The PDK used here is IHP SG13G2 with a modified .lib file: the timing, capacitance and power values were changed, while the .lef, .gds and wire RC files are unchanged. All results below are for the modified .lib, and differ from what the original PDK gives.

--- src/rtl/fifo_word_reader.sv ---
// fifo_word_reader: read-side consumer for the byte FIFO. Pops bytes while the
// FIFO is non-empty, packs WORD_BYTES of them little-endian into one word and
// offers that word downstream on a valid/ready handshake. A flush request
// emits a zero-padded partial word once the FIFO has drained.
module fifo_word_reader #(
  parameter int unsigned WORD_BYTES = 4,
  parameter int unsigned CNT_W      = 16
) (
  input  logic                    rd_clk,
  input  logic                    reset,
  input  logic                    fifo_empty,
  input  logic [7:0]              fifo_data,
  output logic                    fifo_rd,
  input  logic                    flush,
  output logic [8*WORD_BYTES-1:0] word_data,
  output logic [3:0]              word_len,
  output logic                    word_valid,
  input  logic                    word_ready,
  output logic [CNT_W-1:0]        word_count
);

  localparam int unsigned BC_W = (WORD_BYTES > 1) ? $clog2(WORD_BYTES) : 1;

  typedef enum logic {
    FILL = 1'b0,
    OUT  = 1'b1
  } state_t;

  state_t                          state_q,      state_d;
  logic [BC_W-1:0]                 byte_cnt_q,   byte_cnt_d;
  logic [WORD_BYTES-1:0][7:0]      lanes_q,      lanes_d;
  logic                            flush_pend_q, flush_pend_d;
  logic [3:0]                      word_len_q,   word_len_d;
  logic [CNT_W-1:0]                count_q,      count_d;

  // Lane n sits at bits [8n+7:8n]; lanes never shift, byte_cnt selects the slot.
  assign word_data  = lanes_q;
  assign word_len   = word_len_q;
  assign word_count = count_q;

  // Next-state, pop strobe and handshake outputs.
  always_comb begin
    state_d      = state_q;
    byte_cnt_d   = byte_cnt_q;
    lanes_d      = lanes_q;
    flush_pend_d = flush_pend_q | flush;
    word_len_d   = word_len_q;
    count_d      = count_q;
    fifo_rd      = 1'b0;
    word_valid   = 1'b0;

    case (state_q)
      FILL: begin
        if (!fifo_empty) begin
          // Pops take priority over a pending flush; the flush waits for drain.
          fifo_rd             = 1'b1;
          lanes_d[byte_cnt_q] = fifo_data;
          if (byte_cnt_q == BC_W'(WORD_BYTES - 1)) begin
            byte_cnt_d = '0;
            word_len_d = 4'(WORD_BYTES);
            state_d    = OUT;
          end else begin
            byte_cnt_d = byte_cnt_q + 1'b1;
          end
        end else if (flush_pend_q) begin
          // A flush arriving in this same cycle re-arms the pending flag.
          flush_pend_d = flush;
          if (byte_cnt_q != '0) begin
            word_len_d = 4'(byte_cnt_q);
            state_d    = OUT;
          end
        end
      end

      OUT: begin
        word_valid = 1'b1;
        if (word_ready) begin
          count_d    = (count_q == '1) ? count_q : count_q + 1'b1;
          lanes_d    = '0;
          byte_cnt_d = '0;
          state_d    = FILL;
        end
      end

      default: begin
        state_d = FILL;
      end
    endcase

    // No pop is ever issued while reset is asserted.
    if (reset) begin
      fifo_rd = 1'b0;
    end
  end

  // State and datapath registers with synchronous reset.
  always_ff @(posedge rd_clk) begin
    if (reset) begin
      state_q      <= FILL;
      byte_cnt_q   <= '0;
      lanes_q      <= '0;
      flush_pend_q <= 1'b0;
      word_len_q   <= '0;
      count_q      <= '0;
    end else begin
      state_q      <= state_d;
      byte_cnt_q   <= byte_cnt_d;
      lanes_q      <= lanes_d;
      flush_pend_q <= flush_pend_d;
      word_len_q   <= word_len_d;
      count_q      <= count_d;
    end
  end

endmodule

--- config.mk ---
export PLATFORM = ihp-sg13g2
export DESIGN_NAME = fifo_word_reader
export DESIGN_NICKNAME = d
export VERILOG_FILES = /design/src/rtl/fifo_word_reader.sv
export SDC_FILE = /design/constraint.sdc
export NUM_CORES = 1
export LEC_CHECK = 0
export BUFFER_PORTS_ARGS = -buffer_cell sg13g2_buf_2
export CORE_UTILIZATION = 35
export CTS_BUF_LIST = sg13g2_buf_4
export CTS_CLUSTER_DIAMETER = 60
export CTS_CLUSTER_SIZE = 8
export DETAILED_ROUTE_END_ITERATION = 10
export LIB_FILES = /design/modified/sg13g2_stdcell_typ_1p20V_25C.lib
export PLACE_DENSITY = 0.59
export SYNTH_ARGS = -nofsm -noshare
export SYNTH_HDL_FRONTEND = slang
export SYNTH_SLANG_ARGS = --single-unit
--- constraint.sdc ---
create_clock -name rd_clk -period 1 [get_ports rd_clk]
set_input_delay 0.15 -clock rd_clk [delete_from_list [all_inputs] [get_ports rd_clk]]
set_output_delay 0.15 -clock rd_clk [all_outputs]
set_load 0.05 [all_outputs]
--- ihp-sg13g2_excerpts/config.mk ---
# Some lines of ihp-sg13g2/config.mk
# The design's config.mk overrides what is set with ?=.
export DONT_USE_CELLS += \
sg13g2_lgcp_1 \
sg13g2_sighold \
sg13g2_slgcp_1 \
sg13g2_dfrbp_2
export MIN_ROUTING_LAYER    ?= Metal2
export MAX_ROUTING_LAYER    ?= Metal5
--- ihp-sg13g2_excerpts/tech.lef ---
# Some lines of ihp-sg13g2/lef/sg13g2_tech.lef
LAYER Metal1
  TYPE ROUTING ;
  DIRECTION HORIZONTAL ;
  PITCH 0.42 ;
  WIDTH 0.16 ;
END Metal1
LAYER Metal2
  TYPE ROUTING ;
  DIRECTION VERTICAL ;
  PITCH 0.48 ;
  WIDTH 0.20 ;
END Metal2
LAYER Metal3
  TYPE ROUTING ;
  DIRECTION HORIZONTAL ;
  PITCH 0.42 ;
  WIDTH 0.20 ;
END Metal3
LAYER Metal4
  TYPE ROUTING ;
  DIRECTION VERTICAL ;
  PITCH 0.48 ;
  WIDTH 0.20 ;
END Metal4
LAYER Metal5
  TYPE ROUTING ;
  DIRECTION HORIZONTAL ;
  PITCH 0.42 ;
  WIDTH 0.20 ;
END Metal5
# Some lines of ihp-sg13g2/lef/sg13g2_stdcell.lef
SITE CoreSite
  CLASS CORE ;
  SIZE 0.48 BY 3.78 ;
END CoreSite
--- ihp-sg13g2_excerpts/setRC.tcl ---
# Some lines of ihp-sg13g2/setRC.tcl
# kohm/um and pF/um, for estimates until the routed wires are extracted.
set_layer_rc -layer Metal2 -resistance 2.53519E-03 -capacitance 1.69121E-04
set_layer_rc -layer Metal3 -resistance 1.54329E-03 -capacitance 1.82832E-04
set_layer_rc -layer Metal4 -resistance 6.31424E-04 -capacitance 1.66454E-04
set_layer_rc -layer Metal5 -resistance 6.84051E-04 -capacitance 8.57431E-05
set_wire_rc -signal -resistance 2.07259E-03 -capacitance 1.73072E-04
set_wire_rc -clock -resistance 2.48603E-03 -capacitance 1.44812E-04
--- ihp-sg13g2_excerpts/modified/cells.lib ---
/* modified .lib: these are not the original PDK's values */
/* Excerpt of the modified library that the flow read. It holds, for a selection of cell families,
   the type with the most total area after synthesis of run 1. It also covers part of the worst
   setup path after layout of run 1. Some of that path's arcs have their delay table, with only the
   index points near the path's slews and loads. The other tables are samples, cut to their first
   index points. Everything else is left out. */
/* /design/modified/sg13g2_stdcell_typ_1p20V_25C.lib (modified) */
library (sg13g2_stdcell_typ_1p20V_25C) {
  delay_model : table_lookup;
  capacitive_load_unit (1,pf);
  leakage_power_unit : "1pW";
  time_unit : "1ns";
  voltage_unit : "1V";
  nom_voltage : 1.2;
  power_lut_template (POWER_7x7ds1) {
    variable_1 : input_transition_time;
    variable_2 : total_output_net_capacitance;
  }
  lu_table_template (TIMING_DELAY_7x7ds1) {
    variable_1 : input_net_transition;
    variable_2 : total_output_net_capacitance;
  }
  power_lut_template (passive_POWER_7x1ds1) {
    variable_1 : input_transition_time;
  }
  cell (sg13g2_a22oi_1) {
    area : 10.8486;
    cell_leakage_power : 58.3233;
    pin (Y) {
      direction : "output";
      function : "!((A1*A2)+(B1*B2))";
      timing () {
        related_pin : "A1";
        timing_sense : negative_unate;
        timing_type : combinational;
        cell_rise (TIMING_DELAY_7x7ds1) {
          index_1 ("0.0186, 0.0966, 0.174");
          index_2 ("0.001, 0.0234");
          values ( \
            "0.0329859, 0.113185", \
            "0.0500371, 0.133502", \
            "0.0601768, 0.150413" \
          );
        }
      }
      internal_power () {
        related_pin : "B2";
        rise_power (POWER_7x7ds1) {
          index_1 ("0.0186, 0.0966, 0.174");
          index_2 ("0.001, 0.0234, 0.039");
          values ( \
            "0.00335219, 0.00366873, 0.00365345", \
            "0.00300915, 0.00337582, 0.00345408", \
            "0.00307704, 0.00335067, 0.00333962" \
          );
        }
      }
    }
    pin (A1) {
      direction : "input";
      capacitance : 0.00381744;
    }
    pin (A2) {
      direction : "input";
      capacitance : 0.0038077;
    }
    pin (B1) {
      direction : "input";
      capacitance : 0.00373658;
    }
    pin (B2) {
      direction : "input";
      capacitance : 0.00370893;
    }
  }
  cell (sg13g2_and2_1) {
    area : 9.072;
    cell_leakage_power : 107.336;
    pin (X) {
      direction : "output";
      function : "(A*B)";
      timing () {
        related_pin : "A";
        timing_sense : positive_unate;
        timing_type : combinational;
        cell_rise (TIMING_DELAY_7x7ds1) {
          index_1 ("0.0186, 0.0966");
          index_2 ("0.001, 0.0234, 0.039");
          values ( \
            "0.052375, 0.106715, 0.14124", \
            "0.0778049, 0.132914, 0.167379" \
          );
        }
      }
    }
    pin (A) {
      direction : "input";
      capacitance : 0.00259341;
    }
    pin (B) {
      direction : "input";
      capacitance : 0.00258684;
    }
  }
  cell (sg13g2_buf_1) {
    area : 7.2576;
    cell_leakage_power : 59.5712;
    pin (X) {
      direction : "output";
      function : "A";
    }
    pin (A) {
      direction : "input";
      capacitance : 0.00262553;
    }
  }
  cell (sg13g2_buf_2) {
    area : 9.072;
    pin (X) {
      direction : "output";
      function : "A";
      timing () {
        related_pin : "A";
        timing_sense : positive_unate;
        timing_type : combinational;
        cell_fall (TIMING_DELAY_7x7ds1) {
          index_1 ("0.0186, 0.0966");
          index_2 ("0.001, 0.0468, 0.078");
          values ( \
            "0.0561639, 0.112763, 0.14509", \
            "0.0895424, 0.147337, 0.179742" \
          );
        }
      }
    }
    pin (A) {
      direction : "input";
      capacitance : 0.00303834;
    }
  }
  cell (sg13g2_buf_4) {
    area : 14.5152;
    pin (X) {
      direction : "output";
      function : "A";
      timing () {
        related_pin : "A";
        timing_sense : positive_unate;
        timing_type : combinational;
        cell_rise (TIMING_DELAY_7x7ds1) {
          index_1 ("0.0186, 0.0966");
          index_2 ("0.001, 0.0936, 0.156");
          values ( \
            "0.0651937, 0.134754, 0.175254", \
            "0.103557, 0.174206, 0.214495" \
          );
        }
      }
    }
    pin (A) {
      direction : "input";
      capacitance : 0.00429449;
    }
  }
  cell (sg13g2_dfrbpq_1) {
    area : 48.9888;
    cell_leakage_power : 382.887;
    pin (Q) {
      direction : "output";
      function : "IQ";
    }
    pin (CLK) {
      direction : "input";
      capacitance : 0.00321283;
      internal_power () {
        rise_power (passive_POWER_7x1ds1) {
          index_1 ("0.0186, 0.0966");
          values ( \
            "0.0127038, 0.0122596" \
          );
        }
      }
    }
    pin (D) {
      direction : "input";
      capacitance : 0.00164676;
    }
    pin (RESET_B) {
      direction : "input";
      capacitance : 0.00590053;
    }
    ff (IQ,IQN) {
      clear : "RESET_B'";
      clocked_on : "CLK";
      next_state : "D";
    }
  }
  cell (sg13g2_dfrbpq_2) {
    area : 50.8032;
    pin (Q) {
      direction : "output";
      function : "IQ";
      timing () {
        related_pin : "CLK";
        timing_sense : non_unate;
        timing_type : rising_edge;
        cell_fall (TIMING_DELAY_7x7ds1) {
          index_1 ("0.0186, 0.0966");
          index_2 ("0.001, 0.0468, 0.078");
          values ( \
            "0.160124, 0.220002, 0.253659", \
            "0.196198, 0.256007, 0.2897" \
          );
        }
      }
    }
    pin (CLK) {
      direction : "input";
      capacitance : 0.00322371;
    }
    pin (D) {
      direction : "input";
      capacitance : 0.001651;
    }
    pin (RESET_B) {
      direction : "input";
      capacitance : 0.00595164;
    }
    ff (IQ,IQN) {
      clear : "RESET_B'";
      clocked_on : "CLK";
      next_state : "D";
    }
  }
  cell (sg13g2_inv_1) {
    area : 5.4432;
    cell_leakage_power : 27.7214;
    pin (Y) {
      direction : "output";
      function : "!(A)";
      timing () {
        related_pin : "A";
        timing_sense : negative_unate;
        timing_type : combinational;
        cell_rise (TIMING_DELAY_7x7ds1) {
          index_1 ("0.0186, 0.0966");
          index_2 ("0.001, 0.0234");
          values ( \
            "0.0121332, 0.0500892", \
            "0.0235017, 0.0751536" \
          );
        }
      }
    }
    pin (A) {
      direction : "input";
      capacitance : 0.00249468;
    }
  }
  cell (sg13g2_mux2_1) {
    area : 18.144;
    cell_leakage_power : 155.194;
    pin (X) {
      direction : "output";
      function : "(!S*A0)+(S*A1)";
      timing () {
        related_pin : "A0";
        timing_sense : positive_unate;
        timing_type : combinational;
        cell_rise (TIMING_DELAY_7x7ds1) {
          index_1 ("0.0186, 0.0966");
          index_2 ("0.001, 0.0234, 0.039");
          values ( \
            "0.0466575, 0.0883638, 0.114579", \
            "0.0676308, 0.109534, 0.135806" \
          );
        }
      }
    }
    pin (A0) {
      direction : "input";
      capacitance : 0.00280836;
    }
    pin (A1) {
      direction : "input";
      capacitance : 0.00291346;
    }
    pin (S) {
      direction : "input";
      capacitance : 0.00510081;
    }
  }
  cell (sg13g2_nand4_1) {
    area : 10.8864;
    cell_leakage_power : 33.8816;
    pin (Y) {
      direction : "output";
      function : "!(A*B*C*D)";
      timing () {
        related_pin : "A";
        timing_sense : negative_unate;
        timing_type : combinational;
        cell_rise (TIMING_DELAY_7x7ds1) {
          index_1 ("0.0186, 0.0966, 0.174");
          index_2 ("0.001, 0.0234");
          values ( \
            "0.0147174, 0.0490063", \
            "0.0283637, 0.0723589", \
            "0.0351387, 0.0909814" \
          );
        }
      }
    }
    pin (A) {
      direction : "input";
      capacitance : 0.00315813;
    }
    pin (B) {
      direction : "input";
      capacitance : 0.00331137;
    }
    pin (C) {
      direction : "input";
      capacitance : 0.00333198;
    }
    pin (D) {
      direction : "input";
      capacitance : 0.00329927;
    }
  }
  cell (sg13g2_nor2_1) {
    area : 7.2576;
    cell_leakage_power : 33.9986;
    pin (Y) {
      direction : "output";
      function : "!(A+B)";
      timing () {
        related_pin : "B";
        timing_sense : negative_unate;
        timing_type : combinational;
        cell_rise (TIMING_DELAY_7x7ds1) {
          index_1 ("0.0186, 0.0966, 0.174");
          index_2 ("0.001, 0.0234");
          values ( \
            "0.0233928, 0.110803", \
            "0.0384901, 0.134104", \
            "0.046645, 0.156056" \
          );
        }
      }
      internal_power () {
        related_pin : "B";
        rise_power (POWER_7x7ds1) {
          index_1 ("0.0186, 0.0966");
          index_2 ("0.001, 0.0234, 0.039");
          values ( \
            "0.00191086, 0.00226826, 0.00227041", \
            "0.0018395, 0.00205158, 0.00208197" \
          );
        }
      }
    }
    pin (A) {
      direction : "input";
      capacitance : 0.00249336;
    }
    pin (B) {
      direction : "input";
      capacitance : 0.00239363;
    }
  }
  cell (sg13g2_o21ai_1) {
    area : 9.072;
    cell_leakage_power : 48.1232;
    pin (Y) {
      direction : "output";
      function : "!((A1+A2)*B1)";
      timing () {
        related_pin : "A1";
        timing_sense : negative_unate;
        timing_type : combinational;
        cell_rise (TIMING_DELAY_7x7ds1) {
          index_1 ("0.0186, 0.0966");
          index_2 ("0.001, 0.0234, 0.039");
          values ( \
            "0.0380997, 0.127467, 0.188661", \
            "0.0543485, 0.145938, 0.207293" \
          );
        }
      }
    }
    pin (A1) {
      direction : "input";
      capacitance : 0.00300068;
    }
    pin (A2) {
      direction : "input";
      capacitance : 0.00297313;
    }
    pin (B1) {
      direction : "input";
      capacitance : 0.00285657;
    }
  }
  cell (sg13g2_or2_1) {
    area : 9.072;
    cell_leakage_power : 55.1496;
    pin (X) {
      direction : "output";
      function : "(A+B)";
      timing () {
        related_pin : "B";
        timing_sense : positive_unate;
        timing_type : combinational;
        cell_fall (TIMING_DELAY_7x7ds1) {
          index_1 ("0.0186, 0.0966");
          index_2 ("0.001, 0.0234, 0.039");
          values ( \
            "0.0567708, 0.0995247, 0.12319", \
            "0.0778648, 0.12119, 0.145069" \
          );
        }
      }
    }
    pin (A) {
      direction : "input";
      capacitance : 0.00271563;
    }
    pin (B) {
      direction : "input";
      capacitance : 0.00252683;
    }
  }
  cell (sg13g2_tiehi) {
    area : 7.2576;
    cell_leakage_power : 37.1623;
    pin (L_HI) {
      direction : "output";
      function : "1";
    }
  }
}
The following results are with the modified .lib, not the original.
Use of the excerpt's cells after synthesis of run 1

Instances and area:

| library cell     | count | area (sq um) |
|---|---|---|
| dfrbpq_1         | 55    | 2694.4 |
| a22oi_1          | 34    | 368.9 |
| nor2_1           | 49    | 355.6 |
| mux2_1           | 8     | 145.2 |
| o21ai_1          | 13    | 117.9 |
| nand4_1          | 7     | 76.2 |
| buf_1            | 8     | 58.1 |
| buf_4            | 4     | 58.1 |
| and2_1           | 6     | 54.4 |
| inv_1            | 8     | 43.5 |
| buf_2            | 4     | 36.3 |
| or2_1            | 3     | 27.2 |
| tiehi            | 1     | 7.3 |
| other types (15) | 69    | 684.0 |
| total            | 269   | 4727.0 |

Cell delays on the worst setup path of the routed design of run 1

Extracted parasitics: loads include the wires, and delays are computed at the effective capacitance, not at the whole load.

Path kind: reg2out
Clock arrival at the launching flip-flop: 0.2199 ns

Arc by arc:

| library cell | timing arc | edge in and out | input wire delay (ns) | input slew (ns) | load capacitance (pF) | cell delay (ns) |
|---|---|---|---|---|---|---|
| dfrbpq_2     | CLK to Q   | rise to fall    | 0.0000                | 0.0484          | 0.0211                | 0.2000 |
| buf_2        | A to X     | fall to fall    | 0.0002                | 0.0431          | 0.0275                | 0.0993 |
| or2_1        | B to X     | fall to fall    | 0.0002                | 0.0499          | 0.0072                | 0.0771 |
| nor2_1       | B to Y     | fall to rise    | 0.0000                | 0.0258          | 0.0076                | 0.0509 |
| buf_4        | A to X     | rise to rise    | 0.0001                | 0.0542          | 0.0527                | 0.1214 |

Data arrival time: 0.7699 ns
Data required time: 0.8500 ns
Path slack: 0.0801 ns

The following results are with the modified .lib, not the original.
==> results of run 1 <==
==> state kept, by name, summed over array words and instances (netlist names) <==
register / count
word_count: 16
flush_pend_q: 1
word_data: 32
word_len: 3
state_q: 1
byte_cnt_q: 2
==> power by group through the flow <==
stage / Sequential [mW] / Combinational (mW) / Clock (mW)
final: 3.53 / 0.410 / 0.979
after global routing: 3.53 / 0.446 / 1.11
after CTS: 3.53 / 0.410 / 1.02
after detailed placement: 3.58 / 0.409 / 0
after global placement: 3.58 / 0.405 / 0
after floorplan: 3.65 / 0.202 / 0
==> critical path, cell delays in order (launching register included) <==
cell and delay, ps:
dfrbpq_2 200, buf_2 100, or2_1 80, nor2_1 50, buf_4 120
==> final timing paths <==
| check | to | slack, ps | cells past startpoint |
|---|---|---|---|
| worst max-delay path | fifo_rd | 80 | 4 |
| worst min-delay path | flush_pend_q | 50 | 3 |
| worst max register to register | word_data[0] | 140 | 5 |
| worst min register to register | word_len[0] | 260 | 2 |
==> logic make-up (layout without fill, tap and decap cells) <==
logic type / after synthesis / count (layout) / synth area share
simple gates: 110 / 110 / 0.203
compound gates: 70 / 70 / 0.152
buf+inv: 24 / 105 / 0.0415
other cells: 2 / 56 / 0.00307
flops: 55 / 55 / 0.570
mux: 8 / 8 / 0.0307
==> layout make-up <==
cell class,count,area share
Multi-Input combinational cell,188,0.311
Clock buffer,9,0.0223
Timing Repair Buffer,87,0.130
Tie cell,56,0.0693
Clock inverter,1,0.000928
Inverter,8,0.00742
Sequential cell,55,0.459
==> repair_timing <==
action	4_1_cts	5_1_grt
endpoints found under the setup margin	0	1
gates resized for setup	0	3
hold buffers	0	0
==> cell usage after synthesis <==
library cell,instances
nand2_1,8
a21oi_2,4
nor2_2,1
or3_2,1
nor4_2,1
buf_4,4
a22oi_1,34
nor3_1,5
and3_1,4
mux2_1,8
or2_1,3
buf_1,8
buf_2,4
nand2b_1,2
a21oi_1,19
o21ai_1,13
nor4_1,3
nor3_2,1
tiehi,1
dfrbpq_1,55
nand3_1,2
and2_1,6
and4_1,1
nor2b_1,16
inv_1,8
tielo,1
nand4_1,7
nor2_1,49
==> metal layers <==
metal   global-route usage  wire [µm]  vias to the layer above
Metal2               0.156       5330                      984
Metal1                   -          -                     1208
Metal5                   0          0                        -
Metal3              0.0941       4370                       38
Metal4            0.000594        260                        0
==> stage by stage <==
stage               utilization  setup slack [ps]
global route              0.447              6.62
detailed placement        0.436               130
global placement          0.436               177
CTS                       0.447              5.85
floorplan                     -              99.9
finish                    0.447              80.1
==> results.py, run 1 <==
metrics = {
    "floorplanning": {
        "die_y_um": 151,
        "well_tap_count": 0,
        "fp-row-count": 30,
        "num_io_pins": 67,
        "initial_core_util": 0.360,
        "core_um2": 13100,
        "die_w_um": 151,
        "dieArea_um2": 22900,
    },
    "placed_design": {
        "dpl-instance-area_um2": 5720,
        "dp.cells": 394,
        "dp_hpwl_mm": 7.86,
        "io_buffer_count": 65,
        "globalplace.congestion": 0.487,
    },
    "final_layout": {
        "synthToLayoutAreaGrowth_pct": 24.1,
        "fillers": 814,
        "n_antenna_cell": 0,
        "stdcell_area_um2": 5870,
        "mostFrequentLayoutCells": "buf_2, tiehi, dfrbpq_1",
        "layout_commonest_cell": "buf_2",
        "multiInputGateArea_um2": 1820,
        "num-nets-final": 418,
        "layout-drive-gt1-share": 0.215,
        "regArea_um2": 2700,
        "instances_no_fill": 404,
    },
    "timing": {
        "rsz0062_at_grt": "no",
        "worst_slew_margin_rel": 0.901,
        "worst_pin_slew_ps": 249,
        "timing.hold.ws_ps": 53.0,
        "drv_fanout": 0,
        "period_needed_ps": 920,
        "fmax_mhz": 1090,
        "hold_viol": 0,
        "skew_ps": 5.87,
        "finalCritPeriodShare": 0.920,
        "maxSlewViolCount": 0,
        "finalSetupViolCount": 0,
        "setup-tns-final_ps": 0,
    },
    "worst_setup_path": {
        "rr_startpoint": "state_q",
        "worstSetupEndpointType": "output pin",
        "cp.arrival_ps": 770,
        "crit_required_ps": 850,
        "cp_max_fo": 7,
        "critical_path_class": "flop to output pin",
        "worstSetupStartpoint": "state_q",
        "cp-start-kind": "flop",
    },
    "clock_tree": {
        "clk_path_buf_depth": 2,
        "htreeDepth": 3,
        "cts_root_buf": "buf_4",
        "clock-sinks": 55,
        "path_clk_slew_ps": 50,
        "cts_tree": "built",
        "post-cts-setup-buffers": 0,
        "cts-buffers-inserted": 9,
        "clk_latency_ps": 220,
    },
    "hold_path": {
        "hold_path.class": "input port to flop",
        "hp-start": "flush",
    },
    "detailed_routing": {
        "vias": 2230,
        "drcViolationCount": 0,
        "antenna_left": 0,
        "routed_wl_mm": 9.95,
        "firstDrtPassIters": 4,
        "avgViaCountPerCell": 5.52,
        "drt_iter0_drc": 64,
        "drt-wirelength-per-cell_um": 24.6,
    },
    "yosys": {
        "ys_ff_latch": 55,
        "syn_area_um2": 4730,
        "synth_top_area_frac": 0.570,
        "synthCells": 269,
        "synth_warnings": 1,
        "synth_cell_type_count": 28,
        "post-synth-top-area-cell": "dfrbpq_1",
        "ys_seq_area_frac": 0.570,
        "synthTopCellsByArea": "dfrbpq_1, a22oi_1, nor2_1, a21oi_1, mux2_1",
        "syn_avg_cell_area_um2": 17.6,
    },
    "pwr": {
        "p_leak_nw": 299,
        "combPwrFrac": 0.083,
        "finalPower_mw": 4.92,
        "seqPwrFrac": 0.718,
        "p_clk_frac": 0.199,
        "switchingPower_uw": 805,
        "p_sw_frac": 0.164,
        "ir_worst_vdd_uv": 11900,
        "p_int_mw": 4.12,
        "powerDensity_nw_per_um2": 839,
    },
    "global_routing": {
        "antenna_found_initial": 0,
        "grt_pass1_vias": 2341,
        "grt_pass1_wl_mm": 15.7,
        "grt_max_degree": 9,
        "overflow": 0,
        "grt.total_usage": 0.0608,
    },
    "run": {
        "maxCapViolCount": 0,
    },
    "status": {
        "outcome": "finished, final reports clean",
    },
}
(Power assumes the default switching activity.)
==> run 2, diff against run 1 <==
Settings changed: CORE_ASPECT_RATIO from default to 1.2.
The following results are with the modified .lib, not the original.
==> run 2 against run 1 <==
Effect of this change: fmax rose by 4.4%; critical path depth did not move; largest power group unchanged; power rose by 0.15%; utilization fell by 0.17 points; sequential power barely moved; sequential share of layout area barely moved; critical path type unchanged; die area rose by 0.15%; worst hold slack improved by 6.9 ps; highest routed layer unchanged; critical endpoint unchanged; global-route usage barely moved.
==> results.py, run 2 (same netlist as run 1, synthesis figures left out) <==
metrics = {
    "status": {
        "outcome": "finished, final reports clean",
    },
    "detailed_routing": {
        "firstDrtPassIters": 4,
        "drt_iter0_drc": 108,
        "avgViaCountPerCell": 5.37,
        "drt-wirelength-per-cell_um": 24.5,
        "routed_wl_mm": 9.86,
        "drcViolationCount": 0,
        "vias": 2159,
        "antenna_left": 0,
    },
    "timing": {
        "finalSetupViolCount": 0,
        "rsz0062_at_grt": "no",
        "worst_slew_margin_rel": 0.900,
        "finalCritPeriodShare": 0.881,
        "hold_viol": 0,
        "fin_ws_ps": 119,
        "period_needed_ps": 881,
        "drv_fanout": 0,
        "setup-tns-final_ps": 0,
        "timing.hold.ws_ps": 59.9,
        "skew_ps": 4.33,
        "maxSlewViolCount": 0,
        "fmax_mhz": 1140,
        "worst_pin_slew_ps": 250,
    },
    "global_routing": {
        "grt.total_usage": 0.0612,
        "antenna_found_initial": 0,
        "grt_pass1_wl_mm": 15.3,
        "grt_pass1_vias": 2265,
        "overflow": 0,
        "grt_max_degree": 9,
    },
    "placed_design": {
        "io_buffer_count": 65,
        "place_ws_ps": 145,
        "dp_hpwl_mm": 7.78,
        "globalplace.congestion": 0.528,
    },
    "final_layout": {
        "largest_reg_flops": 32,
        "layout_commonest_cell": "buf_2",
        "num-nets-final": 416,
        "layout-drive-gt1-share": 0.216,
        "fillers": 819,
        "multiInputGateArea_um2": 1830,
        "final_util": 0.446,
        "regArea_um2": 2700,
        "synthToLayoutAreaGrowth_pct": 24.1,
        "n_antenna_cell": 0,
        "mostFrequentLayoutCells": "buf_2, tiehi, dfrbpq_1",
    },
    "clock_tree": {
        "cts_tree": "built",
        "clk_latency_ps": 220,
        "hold_buffers": 0,
        "htreeDepth": 3,
        "clock-sinks": 55,
        "path_clk_slew_ps": 50,
        "clk_path_buf_depth": 2,
        "cts_root_buf": "buf_4",
        "cts-buffers-inserted": 9,
    },
    "worst_setup_path": {
        "cp.arrival_ps": 730,
        "cp-start-kind": "flop",
        "cp_max_fo": 7,
        "crit_required_ps": 850,
        "critical_path_class": "flop to output pin",
        "worstSetupEndpointType": "output pin",
    },
    "floorplanning": {
        "num_io_pins": 67,
        "core_um2": 13200,
        "well_tap_count": 0,
        "dieArea_um2": 22900,
        "fp-row-count": 33,
        "die_w_um": 141,
        "die_y_um": 162,
        "initial_core_util": 0.359,
    },
    "run": {
        "maxCapViolCount": 0,
    },
    "pwr": {
        "finalPower_mw": 4.93,
        "p_leak_nw": 301,
        "ir_worst_vdd_uv": 7740,
        "powerDensity_nw_per_um2": 840,
    },
    "hold_path": {
        "hold_path.class": "input port to flop",
    },
}
run 2: cell types whose count changed in the layout (fill, tap and decap cells not counted), sizes merged:
cell	change
buf	-2
run 2: final timing paths:
path / start / end / slack [ps] / cells after the start
setup / recovery: state_q / fifo_rd / 120 / 4
hold / removal: flush / flush_pend_q / 60 / 3
setup reg to reg: byte_cnt_q[0] / word_data[13] / 140 / 4
hold reg to reg: word_data[18] / word_data[18] / 260 / 2
run 2: what timing repair did:
action                     CTS  global route
setup endpoints to repair    0             2
gates resized for setup      0             5
setup buffers                0             0
run 2: through the flow:
stage	instances	instance area (µm²)
after global placement	392	5710
after floorplan	323	5120
final	402	5870
after global routing	402	5870
after CTS	402	5850
after detailed placement	392	5710
run 2: area by class of cell:
| type | count | share of cell area |
|---|---|---|
| inverters | 8 | 0.00742 |
| tie cells | 56 | 0.0692 |
| flip-flops and latches | 55 | 0.459 |
| multi-input cells | 188 | 0.311 |
| clock buffers | 9 | 0.0223 |
| clock inverters | 1 | 0.000927 |
| repair buffers | 85 | 0.130 |
run 2: critical path, stage by stage (launching register included):
cell      delay, ps
dfrbpq_2        210
buf_2            90
or2_1            80
nor2_2           50
buf_8            80
run 2: power by group:
part	total (mW)	internal (mW)	switching (mW)
Sequential	3.53	3.50	0.0331
Combinational	0.414	0.139	0.275
Clock	0.982	0.481	0.501
run 2: layer usage:
metal   wire (µm)  part of all wire  global-route usage  up-vias
Metal1          -                 -                   -     1202
Metal2       5350              0.54               0.152      936
Metal3       4400              0.45              0.0986       21
Metal4        110             0.011                   0        0
Metal5          0                 0                   0        -
==> run 3, diff against run 2 <==
--- a/config.mk
+++ b/config.mk
@@ -12,3 +12,2 @@
 export CTS_CLUSTER_DIAMETER = 60
-export CTS_CLUSTER_SIZE = 8
 export DETAILED_ROUTE_END_ITERATION = 10
==> constraint.sdc (replaced) <==
create_clock -name rd_clk -period 1 [get_ports rd_clk]
set_input_delay 0.2 -clock rd_clk [delete_from_list [all_inputs] [get_ports rd_clk]]
set_output_delay 0.2 -clock rd_clk [all_outputs]
set_load 0.05 [all_outputs]
The following results are with the modified .lib, not the original.
==> run 3 against run 2 <==
Effect of this change: sequential power about the same; critical endpoint unchanged; global-route usage about the same; non-clock buffer count increased by 1; largest power group unchanged; worst hold slack improved by 43 ps; count of clock-buffer cells in the layout unchanged; die area unchanged; critical path depth unchanged; clock power about the same; register-to-register slack about the same.
==> results.py, run 3 (same netlist as run 1, synthesis figures left out) <==
metrics = {
    "worst_setup_path": {
        "cp-start-kind": "flop",
        "reg2reg_to": "word_count[1]",
        "critical_path_class": "flop to output pin",
        "rrSetupSlack_ps": 140,
        "reg2regPathDepth": 5,
        "cp.arrival_ps": 730,
        "cp_max_fo": 8,
        "worstSetupEndpointType": "output pin",
        "crit_required_ps": 800,
        "rr_startpoint": "word_count[8]",
    },
    "clock_tree": {
        "clk_path_buf_depth": 2,
        "cts_root_buf": "buf_4",
        "cts-buffers-inserted": 9,
        "path_clk_slew_ps": 50,
        "clk_latency_ps": 220,
        "cts_tree": "built",
        "clock-sinks": 55,
        "htreeDepth": 3,
    },
    "final_layout": {
        "layout-drive-gt1-share": 0.213,
        "regArea_um2": 2700,
        "multiInputGateArea_um2": 1830,
        "stdcell_area_um2": 5880,
        "num-nets-final": 417,
        "largest_reg_flops": 32,
        "fillers": 830,
        "mostFrequentLayoutCells": "buf_2, tiehi, dfrbpq_1",
        "layout_commonest_cell": "buf_2",
        "n_antenna_cell": 0,
        "synthToLayoutAreaGrowth_pct": 24.3,
    },
    "timing": {
        "setup-tns-final_ps": 0,
        "finalSetupViolCount": 0,
        "skew_ps": 4.51,
        "hold_viol": 0,
        "timing.hold.ws_ps": 103,
        "worst_pin_slew_ps": 293,
        "rsz0062_at_grt": "no",
        "period_needed_ps": 926,
        "worst_slew_margin_rel": 0.883,
        "fmax_mhz": 1080,
        "maxSlewViolCount": 0,
        "drv_fanout": 0,
        "finalCritPeriodShare": 0.926,
    },
    "detailed_routing": {
        "routed_wl_mm": 9.90,
        "drcViolationCount": 0,
        "drt-wirelength-per-cell_um": 24.6,
        "vias": 2214,
        "wl_metal2_mm": 5.44,
        "drt_iter0_drc": 93,
        "dr_wl_metal3_mm": 4.43,
        "avgViaCountPerCell": 5.49,
        "route.metal4.wl_um": 33,
        "firstDrtPassIters": 4,
        "antenna_left": 0,
    },
    "pwr": {
        "powerDensity_nw_per_um2": 840,
        "ir_worst_vdd_uv": 10700,
        "p_leak_nw": 300,
    },
    "global_routing": {
        "grt_pass1_wl_mm": 15.6,
        "overflow": 0,
        "antenna_found_initial": 0,
        "grt_pass1_vias": 2424,
        "grt.total_usage": 0.0615,
        "grt_max_degree": 9,
    },
    "placed_design": {
        "dpl-instance-area_um2": 5710,
        "io_buffer_count": 65,
        "dp_hpwl_mm": 7.83,
        "globalplace.congestion": 0.521,
    },
    "floorplanning": {
        "die_y_um": 162,
        "well_tap_count": 0,
        "die_w_um": 141,
        "initial_core_util": 0.359,
        "fp-row-count": 33,
        "dieArea_um2": 22900,
        "num_io_pins": 67,
        "core_um2": 13200,
    },
    "hold_path": {
        "hold_end": "flush_pend_q",
        "hold_depth": 3,
        "hold_path.class": "input port to flop",
        "hp-start": "flush",
    },
    "status": {
        "outcome": "finished, final reports clean",
    },
    "run": {
        "maxCapViolCount": 0,
    },
}
run 3: cell count changes in the layout (fill, tap and decap cells not counted), sizes merged:
cell,change
buf,+1
run 3: area by class of cell:
cell class                      instances  share of cell area
Inverter                                8             0.00741
Sequential cell                        55               0.459
Clock buffer                            9              0.0222
Multi-Input combinational cell        188               0.311
Clock inverter                          1            0.000926
Tie cell                               56              0.0692
Timing Repair Buffer                   86               0.130
run 3: worst max path at each step:
stage	from	end	slack, ps	cells past startpoint
global route	state_q	fifo_rd	4	4
CTS	state_q	fifo_rd	40	4
floorplan	word_count[2]	word_count[10]	100	5
detailed placement	state_q	word_data[7]	100	6
finish	state_q	fifo_rd	70	4
global placement	state_q	word_data[7]	130	6
run 3: worst max-delay path, stage by stage, from the launching register on:
cell,delay [ps]
dfrbpq_2,200
buf_4,90
or2_1,80
nor2_2,50
buf_8,90
run 3: layer usage:
layer   vias up  GRT usage  share of wire
Metal2     1001      0.156           0.55
Metal1     1203          -              -
Metal4        0          0         0.0033
Metal5        -          0              0
Metal3       10     0.0962           0.45
run 3: where the power goes:
| group | total (mW) | internal (mW) | switching, mW |
|---|---|---|---|
| Clock | 0.984 | 0.481 | 0.502 |
| Combinational | 0.417 | 0.139 | 0.278 |
| Sequential | 3.53 | 3.50 | 0.0321 |
| Total | 4.93 | 4.12 | 0.812 |
run 3: what timing repair did:
action,CTS,global route
gates resized for setup,5,1
endpoints found under the setup margin,1,1
hold buffers,0,0
setup buffers,0,0
run 3: through the flow:
| step | worst slack (ps) | std cells | util | power (mW) |
|---|---|---|---|---|
| after floorplan | 99.9 | 323 | - | 3.86 |
| after global placement | 129 | 393 | 0.434 | 3.98 |
| after detailed placement | 102 | 393 | 0.434 | 3.99 |
| after CTS | 37.7 | 403 | 0.446 | 4.96 |
| after global routing | 3.90 | 403 | 0.446 | 5.09 |
| final | 74.2 | 403 | 0.446 | 4.93 |
